--- config.mk ---
export PLATFORM = asap7
export DESIGN_NAME = bus_route_arb
export DESIGN_NICKNAME = d
export VERILOG_FILES = /design/src/rtl/bus_route_arb.sv
export SDC_FILE = /design/constraint.sdc
export NUM_CORES = 1
export LEC_CHECK = 0
export BUFFER_PORTS_ARGS = -buffer_cell BUFx2_ASAP7_75t_R
export CAP_MARGIN = 20
export CORE_MARGIN = 1.5
export CORE_UTILIZATION = 39
export CORNER = TC
export CTS_BUF_LIST = BUFx16f_ASAP7_75t_R
export DETAILED_ROUTE_END_ITERATION = 8
export GPL_ROUTABILITY_DRIVEN = 1
export GPL_TIMING_DRIVEN = 0
export PLACE_DENSITY = 0.66
export SETUP_SLACK_MARGIN = 10.0
export SKIP_LAST_GASP = 1
export SLEW_MARGIN = 15
export SYNTH_ARGS = -nofsm -noshare
export SYNTH_HDL_FRONTEND = slang
export SYNTH_SLANG_ARGS = --single-unit
export TNS_END_PERCENT = 1
--- constraint.sdc ---
# times in ps, capacitances in fF
create_clock -name clk -period 420 [get_ports clk]
set_clock_uncertainty 5 [all_clocks]
set_input_delay 84 -clock clk [delete_from_list [all_inputs] [get_ports clk]]
set_output_delay 84 -clock clk [all_outputs]
set_load 10 [all_outputs]
--- src/rtl/bus_route_arb.sv ---
// bus_route_arb: two-master round-robin front end for a bank of register slaves.
// Registered command stage toward the slaves, tracked two-stage read-return
// pipeline that steers slave read data back to the issuing master, and a
// decode-error response for address regions with no slave behind them.
module bus_route_arb #(
  parameter int          AW       = 16,
  parameter int          DW       = 16,
  parameter int          N_SLV    = 3,
  parameter int          SEL_W    = $clog2(N_SLV),
  parameter logic [15:0] ERR_DATA = 16'hDEAD
) (
  input  logic                clk,
  input  logic                rst_n,
  // master 0
  input  logic                bus_cmd_valid_mst0,
  input  logic                bus_op_mst0,
  input  logic [AW-1:0]       bus_addr_mst0,
  input  logic [DW-1:0]       bus_wr_data_mst0,
  output logic                bus_ready_mst0,
  output logic                bus_rd_valid_mst0,
  output logic [DW-1:0]       bus_rd_data_mst0,
  output logic                bus_err_mst0,
  // master 1
  input  logic                bus_cmd_valid_mst1,
  input  logic                bus_op_mst1,
  input  logic [AW-1:0]       bus_addr_mst1,
  input  logic [DW-1:0]       bus_wr_data_mst1,
  output logic                bus_ready_mst1,
  output logic                bus_rd_valid_mst1,
  output logic [DW-1:0]       bus_rd_data_mst1,
  output logic                bus_err_mst1,
  // slave side
  output logic [N_SLV-1:0]    bus_cmd_valid_slv,
  output logic                bus_op_slv,
  output logic [AW-1:0]       bus_addr_slv,
  output logic [DW-1:0]       bus_wr_data_slv,
  input  logic [N_SLV*DW-1:0] bus_rd_data_slv
);

  // Error word, zero-extended or truncated to the data width.
  localparam logic [DW-1:0] ERR_WORD = DW'(ERR_DATA);

  logic             rr;
  logic             grant0, grant1, accept;
  logic             sel_op;
  logic [AW-1:0]    sel_addr, addr_masked;
  logic [DW-1:0]    sel_wr_data;
  logic [SEL_W-1:0] idx;
  logic             hit;
  logic [N_SLV-1:0] strobe_next;
  logic [DW-1:0]    slv_data [N_SLV];

  // Read-tracking pipeline: stage 1 lines up with the slave strobe,
  // stage 2 with the cycle the slave presents its registered data.
  logic             s1_valid, s1_mst, s1_err;
  logic [SEL_W-1:0] s1_idx;
  logic             s2_valid, s2_mst, s2_err;
  logic [SEL_W-1:0] s2_idx;
  logic [DW-1:0]    ret_data;

  // A lone requester always wins; on contention the pointer decides.
  assign grant0 = bus_cmd_valid_mst0 & (~bus_cmd_valid_mst1 | ~rr);
  assign grant1 = bus_cmd_valid_mst1 & (~bus_cmd_valid_mst0 |  rr);
  assign accept = grant0 | grant1;

  assign bus_ready_mst0 = grant0;
  assign bus_ready_mst1 = grant1;

  // Select the winning master's command and decode its slave index.
  always_comb begin
    sel_op      = grant1 ? bus_op_mst1      : bus_op_mst0;
    sel_addr    = grant1 ? bus_addr_mst1    : bus_addr_mst0;
    sel_wr_data = grant1 ? bus_wr_data_mst1 : bus_wr_data_mst0;
    idx         = sel_addr[AW-1 -: SEL_W];
    hit         = int'(idx) < N_SLV;
    addr_masked = sel_addr;
    addr_masked[AW-1 -: SEL_W] = '0;
  end

  genvar gi;
  generate
    for (gi = 0; gi < N_SLV; gi++) begin : g_slv
      assign strobe_next[gi] = accept & hit & (idx == SEL_W'(gi));
      assign slv_data[gi]    = bus_rd_data_slv[gi*DW +: DW];
    end
  endgenerate

  // Pick the returning slave's word, or the error word for unmapped reads.
  always_comb begin
    ret_data = s2_err ? ERR_WORD : '0;
    for (int k = 0; k < N_SLV; k++) begin
      if (!s2_err && s2_idx == SEL_W'(k)) ret_data = slv_data[k];
    end
  end

  // Round-robin pointer flips on every accepted command.
  always_ff @(posedge clk or negedge rst_n) begin
    if (!rst_n)      rr <= 1'b0;
    else if (accept) rr <= ~rr;
  end

  // Registered command stage; strobe is a single-cycle pulse per accept.
  always_ff @(posedge clk or negedge rst_n) begin
    if (!rst_n) begin
      bus_cmd_valid_slv <= '0;
      bus_op_slv        <= 1'b0;
      bus_addr_slv      <= '0;
      bus_wr_data_slv   <= '0;
    end else begin
      bus_cmd_valid_slv <= strobe_next;
      if (accept) begin
        bus_op_slv      <= sel_op;
        bus_addr_slv    <= addr_masked;
        bus_wr_data_slv <= sel_wr_data;
      end
    end
  end

  // Shift read tags down the pipeline; writes never enter it.
  always_ff @(posedge clk or negedge rst_n) begin
    if (!rst_n) begin
      s1_valid <= 1'b0; s1_mst <= 1'b0; s1_err <= 1'b0; s1_idx <= '0;
      s2_valid <= 1'b0; s2_mst <= 1'b0; s2_err <= 1'b0; s2_idx <= '0;
    end else begin
      s1_valid <= accept & ~sel_op;
      s1_mst   <= grant1;
      s1_err   <= ~hit;
      s1_idx   <= idx;
      s2_valid <= s1_valid;
      s2_mst   <= s1_mst;
      s2_err   <= s1_err;
      s2_idx   <= s1_idx;
    end
  end

  // Deliver the return to the issuing master; data holds between returns.
  always_ff @(posedge clk or negedge rst_n) begin
    if (!rst_n) begin
      bus_rd_valid_mst0 <= 1'b0; bus_err_mst0 <= 1'b0; bus_rd_data_mst0 <= '0;
      bus_rd_valid_mst1 <= 1'b0; bus_err_mst1 <= 1'b0; bus_rd_data_mst1 <= '0;
    end else begin
      bus_rd_valid_mst0 <= s2_valid & ~s2_mst;
      bus_err_mst0      <= s2_valid & ~s2_mst & s2_err;
      bus_rd_valid_mst1 <= s2_valid &  s2_mst;
      bus_err_mst1      <= s2_valid &  s2_mst & s2_err;
      if (s2_valid && !s2_mst) bus_rd_data_mst0 <= ret_data;
      if (s2_valid &&  s2_mst) bus_rd_data_mst1 <= ret_data;
    end
  end

endmodule

==> results.ini, run 1 <==
[synthesis]
synthDistinctLibCells=28
postSynth.topFlopCell=DFFASRHQNx1
synth-warning-count=1
synth_top_cell_area_share_pct=47.5
synthTopCellsByCount=84 x INVx1, 81 x DFFASRHQNx1, 66 x AO21x1
avgSynthCellArea_um2=0.137
cell_type_with_the_highest_aggregate_area_in_the_netlist=DFFASRHQNx1
postSynthCellCount=473
netlist_top_cells_area=DFFASRHQNx1 47%, AO21x1 8.9%, AND2x2 6.9%
async_flop_share_pct=100
seq_area_frac_synth_pct=47.5
post_synth_instance_area_um2=64.7
yosys.cell_count.top_type=INVx1
yosys_reg_bits=81

[floorplanning]
core_area_um2=163
ios=192
die-height_um=15.9
floorplan.die.width_um=15.9
rows=47
initial_core_util_pct=39.7
design.die.area_um2=252

[grt]
grt_util_all_layers_pct=8.68
global_route.usage.m4_pct=4.40
grt.m3_usage_pct=16.3
grt_max_degree=37
grt_pass1_vias=5260
grt_overflow_total=0
wire_length_of_the_first_global_routing_pass_um=2770
top_usage_layer=M2
gr-usage-m2_pct=18.6

[pwr]
power.share.combinational_pct=51.0
p_seq_share_pct=28.7
power.static_leakage_nw=61.5
p_switching_uw=573
p_sw_share_pct=46.5
power_density_nw_per_um2=13900
fin_total_pwr_mw=1.23
clockPowerShare_pct=20.3
worst_ir_drop_vdd_mv=3.70
internal-power_uw=658

[worst_setup_path]
cp_common_cell=BUFx2
worstPathCellList=OA21x2 -> BUFx2 -> BUFx2
critPathSlowestCell=DFFASRHQNx1
cell_class_contributing_the_biggest_share_of_worst_path_delay=buffers and inverters
worst_path_largest_cell_delay_ps=68
cp-start-kind=flip-flop
crit_arrival_ps=239
crit_path_max_fanout=10
crit_required_ps=331
worst-setup-path-type=flip-flop to output pin
end_kind=output pin
cp.buffers_inverters=2

[sta]
max_freq_mhz=3050
fin_crit_ps=328
setup_violations=0
maxSlewHeadroom_pct=74.2
setup_slack_ps=92.3
total_count_of_hold_check_failures_in_the_final_report=0
worst-slew-pin-transition_ps=82.6
period_share_pct=78.0
rsz0062_at_grt=false
timing.final.max_slew_violations=0
final.setup.tns_ps=0

[clocking]
tritoncts.num_buffers=9
clock_latency_ps=48
cts_root_buf=BUFx16f
worst_setup_hold_path_clk_slew_ps=11
tritoncts_clock_tree=done
post_cts.repair.setup_buffers=0
htree_levels=3
postCtsHoldBufs=0
ctsLongestPathBuffers=2
cts_sinks=81
cts.repair.resized=0

[placed_design]
dp.final_hpwl_um=1450
place.port_buffers=188
dp.cells=838
final_wtd_congestion=0.558
dp_slack_ps=99.8

[final_layout]
drive_gt1_share_pct=41.7
layout.core_utilization_pct=54.4
layoutNonFillerInstCount=854
finish.net_count=873
syn_to_final_growth_pct=37.1
num_antenna_cells=0

[run]
timing.max_cap.violations=0

[route]
drt_first_pass_iters=5
wl_per_cell_um=2.12
num_vias=5452
routed_wirelength_um=1810
post_drt_via_cell_ratio=6.38
route.antenna.remaining_nets=0
detailedRoute.firstIterationViolations=140
drc=0

[min_path]
classification_of_the_worst_slack_hold_path=input pin to asynchronous set/reset pin

[status]
run_status=completed

==> placed cells by master (no fill, tap or decap) <==
| cell type | instances |
|---|---|
| BUFx2 | 209 |
| INVx1 | 85 |
| DFFASRHQNx1 | 81 |
| TIEHIx1 | 81 |
| AO21x1 | 66 |
| AND2x2 | 51 |
| AO32x1 | 31 |
| NOR2x1 | 24 |
| AOI22x1 | 22 |
| AO21x2 | 16 |
| AND3x1 | 16 |
| AO22x1 | 15 |
| NAND2x1 | 13 |
| BUFx16f | 11 |
| BUFx6f | 7 |
| BUFx3 | 7 |
| INVx4 | 3 |
| OR2x2 | 3 |
| OR3x1 | 3 |
| INVx3 | 3 |
| INVx2 | 3 |
| TIELOx1 | 2 |
| INVx5 | 1 |
| OA21x2 | 1 |
| OR4x1 | 1 |
| AOI21x1 | 1 |
| OAI22x1 | 1 |
| NAND3x1 | 1 |
| NAND2x2 | 1 |
| XNOR2x2 | 1 |
==> final timing paths <==
| path | slack [ps] | endpoint | start | cells after the start |
|---|---|---|---|---|
| max reg2reg | 180 | bus_rd_data_mst1[7] | s2_idx[1] | 6 |
| min reg2reg | 39 | s2_mst | s1_mst | 1 |
| max | 92 | bus_ready_mst0 | rr | 3 |
| min | 34 | bus_rd_data_mst0[13] | rst_n | 1 |
| max in group asynchronous | 307 | bus_wr_data_slv[1] | rst_n | 2 |
| min in group clk | 39 | s2_mst | s1_mst | 1 |
==> flip-flops by register name (all words and copies together) (netlist names) <==
name and cells:
bus_rd_data_mst1 16, s2_err 1, s1_valid 1, bus_op_slv 1, bus_rd_data_mst0 16, bus_err_mst1 1, s1_err 1, bus_wr_data_slv 16
bus_rd_valid_mst0 1, s1_mst 1, s2_mst 1, s1_idx 2, s2_idx 2, bus_addr_slv 14, bus_rd_valid_mst1 1, bus_err_mst0 1
bus_cmd_valid_slv 3, s2_valid 1, rr 1
==> cells by family after synthesis <==
family                 count (synthesis)  synth area share [%]
buffers and inverters                123                  11.1
AO/OA/AOI/OAI                        153                  25.6
flip-flops                            81                  47.5
other                                  2                 0.135
XOR/XNOR                               1                 0.248
AND/OR/NAND/NOR                      113                  15.5
==> per-layer routing <==
layer / routed length [µm] / vias to the layer above / share of wire, %
M7: 0 / - / 0
M6: 0 / 0 / 0
M5: 120 / 0 / 6.6
M4: 270 / 105 / 15
M3: 806 / 446 / 44
M2: 615 / 2848 / 34
M1: - / 2053 / -
==> layout make-up <==
type / count / area, µm²
fillers: 902 / 74.4
flip-flops and latches: 81 / 30.7
multi-input cells: 267 / 26.8
repair buffers: 190 / 14.4
inverters: 88 / 4.01
tie cells: 83 / 3.63
plain buffers: 35 / 3.15
clock buffers: 9 / 2.89
well taps: 94 / 2.74
clock inverters: 7 / 0.467
==> per-stage QoR <==
step	cell area, µm²	hold slack (ps)
after global routing	88.7	33.1
after CTS	88.7	34.1
after global placement	84.7	42.4
after floorplan	68.2	41.6
after detailed placement	85.4	42.4
final	88.7	34.4
==> power by group through the flow <==
stage / Sequential (mW) / Combinational [mW] / Clock [mW]
2_1_floorplan: 0.351 / 0.489 / 0
3_3_place_gp: 0.355 / 0.625 / 0
3_5_place_dp: 0.357 / 0.630 / 0
4_1_cts: 0.353 / 0.632 / 0.253
5_1_grt: 0.357 / 0.651 / 0.261
6_report: 0.353 / 0.628 / 0.250
Note: power is estimated with default switching activity, not from simulation.
==> run 2: changes to the inputs <==
ABC_AREA = 1   (was default)
PLACE_DENSITY = 0.69   (was 0.66)
clock period = 267 ps   (was 420 ps; I/O delays follow)
==> run 2 against run 1 <==
Effect of this change:
- synthesized area rose by 1.7%
- flip-flop and latch count is the same
- cell count is 0.70% lower
- largest cell class unchanged
==> results.ini, run 2 <==
[status]
run_status=completed  ; unchanged

[synthesis]
async_flop_share_pct=100  ; unchanged
synth_top_cell_area_share_pct=46.7  ; was 47.5%
yosys.cell_count.top_type=INVx1  ; unchanged
synthSimpleGateAreaFrac_pct=19.1  ; was 15.5%
postSynthCellCount=462  ; was 473
largest_family_of_logic_cells_by_synthesized_area=compound AO/OA/AOI/OAI gates  ; unchanged
postSynth.topFlopCell=DFFASRHQNx1  ; unchanged
cell_type_with_the_highest_aggregate_area_in_the_netlist=DFFASRHQNx1  ; unchanged
post_synth_instance_area_um2=65.8  ; was 64.7 µm²
share_of_the_synthesized_area_in_compound_gates_ao_oa_aoi_oai_pct=22.2  ; was 25.6%
avgSynthCellArea_um2=0.142  ; was 0.137 µm²
synth-warning-count=1  ; unchanged
synth_xor_area_share_pct=0.244  ; was 0.248%
synthDistinctLibCells=30  ; was 28
yosys.area_share.adder_pct=0  ; unchanged
synthTopCellsByCount=90 x INVx1, 81 x DFFASRHQNx1, 67 x NOR2x1  ; was 84 x INVx1, 81 x DFFASRHQNx1, 66 x AO21x1
netlist_top_cells_area=DFFASRHQNx1 47%, AOI21x1 11%, NOR2x1 8.9%  ; was DFFASRHQNx1 47%, AO21x1 8.9%, AND2x2 6.9%
yosys_reg_bits=81  ; unchanged
seq_area_frac_synth_pct=46.7  ; was 47.5%

[final_layout]
layout_common_cells=198 x BUFx2, 93 x INVx1, 81 x DFFASRHQNx1, 81 x TIEHIx1, 67 x NOR2x1  ; was 209 x BUFx2, 85 x INVx1, 81 x DFFASRHQNx1, 81 x TIEHIx1, 66 x AO21x1
finish.net_count=867  ; was 873
syn_to_final_growth_pct=37.8  ; was 37.1%
fill_cell_total_of_the_finished_layout=872  ; was 902
drive_gt1_share_pct=35.9  ; was 41.7%
layout.cells.most_common=BUFx2  ; unchanged
top_regs=bus_rd_data_mst0 x16, bus_rd_data_mst1 x16, bus_wr_data_slv x16  ; unchanged
num_antenna_cells=0  ; unchanged
layoutNonFillerInstCount=848  ; was 854

[pwr]
worst_ir_drop_vdd_mv=6.58  ; was 3.70 mV
power.share.combinational_pct=53.1  ; was 51.0%
p_seq_share_pct=27.4  ; was 28.7%
p_sw_share_pct=47.8  ; was 46.5%
p_switching_uw=938  ; was 573 µW
internal-power_mw=1.03  ; was 658 µW
power_density_nw_per_um2=21700  ; was 13900 nW/µm²
clockPowerShare_pct=19.5  ; was 20.3%
power.static_leakage_nw=61.9  ; was 61.5 nW

[clocking]
worst_setup_hold_path_clk_slew_ps=11  ; about the same
cts_sinks=81  ; unchanged
tritoncts_clock_tree=done  ; unchanged
htree_levels=3  ; unchanged
ctsLongestPathBuffers=2  ; unchanged
tritoncts.num_buffers=9  ; unchanged
cts_root_buf=BUFx16f  ; unchanged
clock_latency_ps=49  ; was 48 ps

[route]
drc=0  ; unchanged
routed_wirelength_um=1680  ; was 1810 µm
wl_per_cell_um=1.98  ; was 2.12 µm
num_vias=5047  ; was 5452
detailedRoute.firstIterationViolations=81  ; was 140
route.antenna.remaining_nets=0  ; unchanged
post_drt_via_cell_ratio=5.95  ; was 6.38
drt_first_pass_iters=2  ; was 5

[worst_setup_path]
cp-start-kind=flip-flop  ; unchanged
crit_path_max_fanout=3  ; was 10
cp.buffers_inverters=3  ; was 2
crit_required_ps=209  ; was 331 ps
worst_r2r_path_depth=6  ; unchanged
r2r_setup_slack_ps=7  ; was 180 ps
critPathSlowestCell=DFFASRHQNx1  ; unchanged
reg_to_reg_critical_path_startpoint=rr  ; was s2_idx[1]
worstPathCellList=NAND2x2 -> NAND2x2 -> INVx3 -> BUFx12f -> BUFx12f  ; was OA21x2 -> BUFx2 -> BUFx2
crit_arrival_ps=207  ; was 239 ps
worst_path_largest_cell_delay_ps=73  ; was 68 ps
worst-setup-path-type=flip-flop to output pin  ; unchanged
end_kind=output pin  ; unchanged
cell_class_contributing_the_biggest_share_of_worst_path_delay=flip-flops  ; was buffers and inverters
reg2reg_to=bus_addr_slv[0]  ; was bus_rd_data_mst1[7]

[sta]
maxSlewHeadroom_pct=78.4  ; was 74.2%
period_share_pct=99.3
setup_violations=0  ; unchanged
rsz0062_at_grt=true  ; was false
timing.final.max_slew_violations=0  ; unchanged
final.setup.tns_ps=0  ; unchanged
max_freq_mhz=3770
fin_crit_ps=265
total_count_of_hold_check_failures_in_the_final_report=0  ; unchanged
worst-slew-pin-transition_ps=69.1  ; was 82.6 ps

[grt]
grt_overflow_total=0  ; unchanged
wire_length_of_the_first_global_routing_pass_um=2660  ; was 2770 µm
grt_max_degree=39  ; was 37
grt_util_all_layers_pct=8.09  ; was 8.68%
grt_pass1_vias=4968  ; was 5260

[floorplanning]
floorplan.die.width_um=16.0  ; was 15.9 µm
rows=47  ; unchanged
die-height_um=16.0  ; was 15.9 µm
initial_core_util_pct=40.0  ; was 39.7%
core_area_um2=164  ; was 163 µm²
ios=192  ; unchanged
design.die.area_um2=256  ; was 252 µm²

[run]
timing.max_cap.violations=0  ; unchanged

[placed_design]
final_wtd_congestion=0.569  ; was 0.558
dp.cells=827  ; was 838
place.port_buffers=188  ; unchanged
dp.final_hpwl_um=1370  ; was 1450 µm

[min_path]
classification_of_the_worst_slack_hold_path=input pin to asynchronous set/reset pin  ; unchanged

## run 2: cell count changes after synthesis, sizes merged, moves of 13 or more
cell   delta
AOI22    -22
OAI21    +22
AO21     -81
NAND2    +14
AND2     -47
AOI21    +61
AO22     -14
OAI22    +29
AO32     -31
NOR2     +44
OR2      +13
## run 2: cells by family (layout without fill, tap and decap cells)
kind of cell,after synthesis,after routing
xor+xnor,1,1
simple gates,136,136
compound gates,118,118
other cells,2,83
flops,81,81
buf+inv,124,335
## run 2: power groups by stage
stage                     logic, mW  registers, mW  clock network, mW
final                          1.04          0.539              0.382
after global routing           1.08          0.544              0.400
after CTS                      1.05          0.540              0.387
after detailed placement       1.03          0.544                  0
after global placement         1.02          0.544                  0
after floorplan               0.816          0.538                  0
## run 2: area by class of cell
| class | instances | area [µm²] | share of cell area [%] |
|---|---|---|---|
| tie | 83 | 3.63 | 4.01 |
| timing repair buffer | 196 | 15.3 | 16.8 |
| clock inverter | 7 | 0.394 | 0.434 |
| sequential | 81 | 30.7 | 33.9 |
| clock buffer | 9 | 2.89 | 3.19 |
| inverter | 93 | 4.14 | 4.57 |
| multi-input combinational | 255 | 27.3 | 30.1 |
| buffer | 30 | 3.56 | 3.93 |
| tap | 94 | 2.74 | 3.02 |
## run 2: worst max path at each step
stage                                   to  depth (start not counted)  slack, ps  from
final                       bus_ready_mst1                          5          2    rr
after global routing        bus_ready_mst1                          5         -5    rr
after CTS                   bus_ready_mst1                          5        0.2    rr
after detailed placement    bus_ready_mst1                          5         -4    rr
after global placement      bus_ready_mst1                          5         -3    rr
after floorplan           bus_addr_slv[10]                          6         30    rr
## run 2: metrics by stage
step           instance area (µm²)  hold slack (ps)  total power, mW  utilization, %  setup slack (ps)
2_1_floorplan                 69.3             27.2             1.35               -              30.3
3_3_place_gp                  85.8             41.6             1.57            52.2             -2.81
3_5_place_dp                  86.4             42.0             1.58            52.6             -4.32
4_1_cts                       90.5             11.8             1.98            55.1             0.188
5_1_grt                       90.6             11.3             2.03            55.1             -4.97
6_report                      90.6             13.2             1.96            55.1              1.84
## run 2: routing by layer
| layer | track usage [%] | vias up | wire [µm] |
|---|---|---|---|
| M4 | 4.84 | 96 | 220 |
| M5 | 3.23 | 0 | 88 |
| M3 | 15.0 | 353 | 757 |
| M1 | - | 1927 | - |
| M2 | 16.9 | 2671 | 612 |
| M6 | 0 | 0 | 0 |
| M7 | 0 | - | 0 |
## run 2: what timing repair did
action / 4_1_cts / 5_1_grt
pin swaps: 3 / 0
hold buffers: 1 / 0
setup buffers: 4 / 1
gates cloned: 0 / 0
endpoints found under the hold margin: 6 / 0
resized for setup: 12 / 0
endpoints found under the setup margin: 2 / 22
==> run 3: changes to the inputs <==
CORE_UTILIZATION = 30   (was 39)
PLACE_DENSITY = default   (was 0.69)
clock period = 230 ps   (was 267 ps; I/O delays follow)
==> run 3 against run 2 <==
Effect of this change:
- the run now ends with setup timing unresolved
- cell count up 1.9%
- flip-flop and latch count did not move
- non-clock buffer count rose by 2
==> results.ini, run 3 (synthesis gave the netlist of run 2 again) <==
[pwr]
power.static_leakage_nw=62.2  ; was 61.9 nW
worst_ir_drop_vdd_mv=7.30  ; was 6.58 mV
fin_total_pwr_mw=2.28  ; was 1.96 mW
power_density_nw_per_um2=25000  ; was 21700 nW/µm²

[floorplanning]
rows=54  ; was 47
design.die.area_um2=317  ; was 256 µm²
core_area_um2=216  ; was 164 µm²
ios=192  ; unchanged
floorplan.die.width_um=17.8  ; was 16.0 µm
initial_core_util_pct=30.5  ; was 40.0%
die-height_um=17.8  ; was 16.0 µm

[final_layout]
layout_common_cells=198 x BUFx2, 92 x INVx1, 81 x DFFASRHQNx1, 81 x TIEHIx1, 67 x NOR2x1  ; was 198 x BUFx2, 93 x INVx1, 81 x DFFASRHQNx1, 81 x TIEHIx1, 67 x NOR2x1
num_antenna_cells=0  ; unchanged
top_regs=bus_rd_data_mst0 x16, bus_rd_data_mst1 x16, bus_wr_data_slv x16  ; unchanged
finish.net_count=869  ; was 867
layout.cells.most_common=BUFx2  ; unchanged
stdcell_area_um2=91.2  ; was 90.6 µm²
syn_to_final_growth_pct=38.7  ; was 37.8%
layout.core_utilization_pct=42.3  ; was 55.1%
drive_gt1_share_pct=36.2  ; was 35.9%

[route]
routedLengthm2_um=682  ; was 612 µm
post_drt_via_cell_ratio=5.70  ; was 5.95
routed_wirelength_um=1740  ; was 1680 µm
num_vias=4927  ; was 5047
drc=0  ; unchanged
routed-wl-m4_um=300  ; was 220 µm
m3_length_um=679  ; was 757 µm
wl_per_cell_um=2.02  ; was 1.98 µm
drt_first_pass_iters=3  ; was 2
detailedRoute.firstIterationViolations=47  ; was 81
route.antenna.remaining_nets=0  ; unchanged

[placed_design]
place.port_buffers=188  ; unchanged
final_wtd_congestion=0.542  ; was 0.569
postPlaceCellArea_um2=86.9  ; was 86.4 µm²
dp.final_hpwl_um=1370  ; about the same

[run]
timing.max_cap.violations=0  ; unchanged

[sta]
maxSlewHeadroom_pct=78.1  ; was 78.4%
final.setup.tns_ps=-286  ; was 0 ps
fin_crit_ps=256
setup_slack_ps=-26.2  ; was 1.84 ps
rsz0062_at_grt=true  ; unchanged
final.hold.worst_slack_ps=9.71  ; was 13.2 ps
max_freq_mhz=3900
timing.final.max_slew_violations=0  ; unchanged
total_count_of_hold_check_failures_in_the_final_report=0  ; unchanged
setup_violations=39  ; was 0
worst-slew-pin-transition_ps=70.2  ; was 69.1 ps
period_share_pct=111

[min_path]
classification_of_the_worst_slack_hold_path=input pin to asynchronous set/reset pin  ; unchanged

[clocking]
cts_root_buf=BUFx16f  ; unchanged
tritoncts_clock_tree=done  ; unchanged
tritoncts.num_buffers=9  ; unchanged
ctsLongestPathBuffers=2  ; unchanged
worst_setup_hold_path_clk_slew_ps=11  ; about the same
clock_latency_ps=48  ; was 49 ps
htree_levels=3  ; unchanged
cts_sinks=81  ; unchanged

[worst_setup_path]
worst-setup-path-type=flip-flop to output pin  ; unchanged
end_kind=output pin  ; unchanged
crit_required_ps=179  ; was 209 ps
r2r_setup_slack_ps=-12  ; was 7 ps
cp-start-kind=flip-flop  ; unchanged
crit_path_max_fanout=3  ; unchanged
crit_arrival_ps=205  ; was 207 ps

[grt]
grt_pass1_vias=4761  ; was 4968
grt_max_degree=37  ; was 39
grt_util_all_layers_pct=6.67  ; was 8.09%
wire_length_of_the_first_global_routing_pass_um=2670  ; was 2660 µm
grt_overflow_total=0  ; unchanged

[status]
violations=setup timing
run_status=complete, but fails checks  ; was completed

-- run 3: changes by cell type in the layout (fill, tap and decap cells not counted), sizes merged --
cell | before | now
BUF | 235 | 237
-- run 3: area by class of cell --
| class | instances | area (µm²) |
|---|---|---|
| Tap cell | 108 | 3.15 |
| Tie cell | 83 | 3.63 |
| Multi-Input combinational cell | 255 | 27.3 |
| Clock buffer | 9 | 2.89 |
| Inverter | 93 | 4.16 |
| Timing Repair Buffer | 198 | 15.4 |
| Sequential cell | 81 | 30.7 |
| Buffer | 30 | 3.56 |
| Clock inverter | 7 | 0.394 |
| Fill cell | 1167 | 124 |
-- run 3: timing repair --
| item | 4_1_cts | 5_1_grt |
|---|---|---|
| setup buffers | 7 | 0 |
| gates resized for setup | 10 | 0 |
| hold buffers | 1 | 0 |
| setup endpoints to repair | 59 | 95 |
| hold endpoints to repair | 11 | 0 |
| pin swaps | 3 | 1 |
-- run 3: where the power goes --
group | switching, mW | internal, mW
clock | 0.173 | 0.275
combinational | 0.862 | 0.351
sequential | 0.0559 | 0.568
total | 1.09 | 1.19
-- run 3: path summary, 6_finish.rpt --
path,endpoint,depth (start not counted),startpoint
min reg2reg,s2_mst,1,s1_mst
max reg2reg,bus_wr_data_slv[15],7,rr
min,bus_rd_data_mst1[10],2,rst_n
max,bus_ready_mst1,5,rr
min in group clk,bus_addr_slv[13],3,bus_addr_mst0[13]
max in group asynchronous,bus_wr_data_slv[5],3,rst_n
-- run 3: worst max-delay path, cell delays in order, from the launching register on --
cell         delay, ps
DFFASRHQNx1         73
NAND2x2             23
NAND2x2             14
INVx4               10
BUFx12f             16
BUFx12f             18
-- run 3: metrics by stage --
stage | instances | setup slack, ps
2_1_floorplan | 543 | 10.6
3_3_place_gp | 839 | -23.3
6_report | 864 | -26.2
3_5_place_dp | 841 | -22.3
4_1_cts | 865 | -31.8
5_1_grt | 864 | -33.4
-- run 3: metal layers --
layer / share of wire [%] / global-route usage (%) / vias up
M1: - / - / 1931
M4: 17 / 5.44 / 79
M7: 0 / 0 / -
M6: 0 / 0 / 0
M2: 39 / 14.8 / 2588
M5: 4.5 / 2.40 / 0
M3: 39 / 10.7 / 329
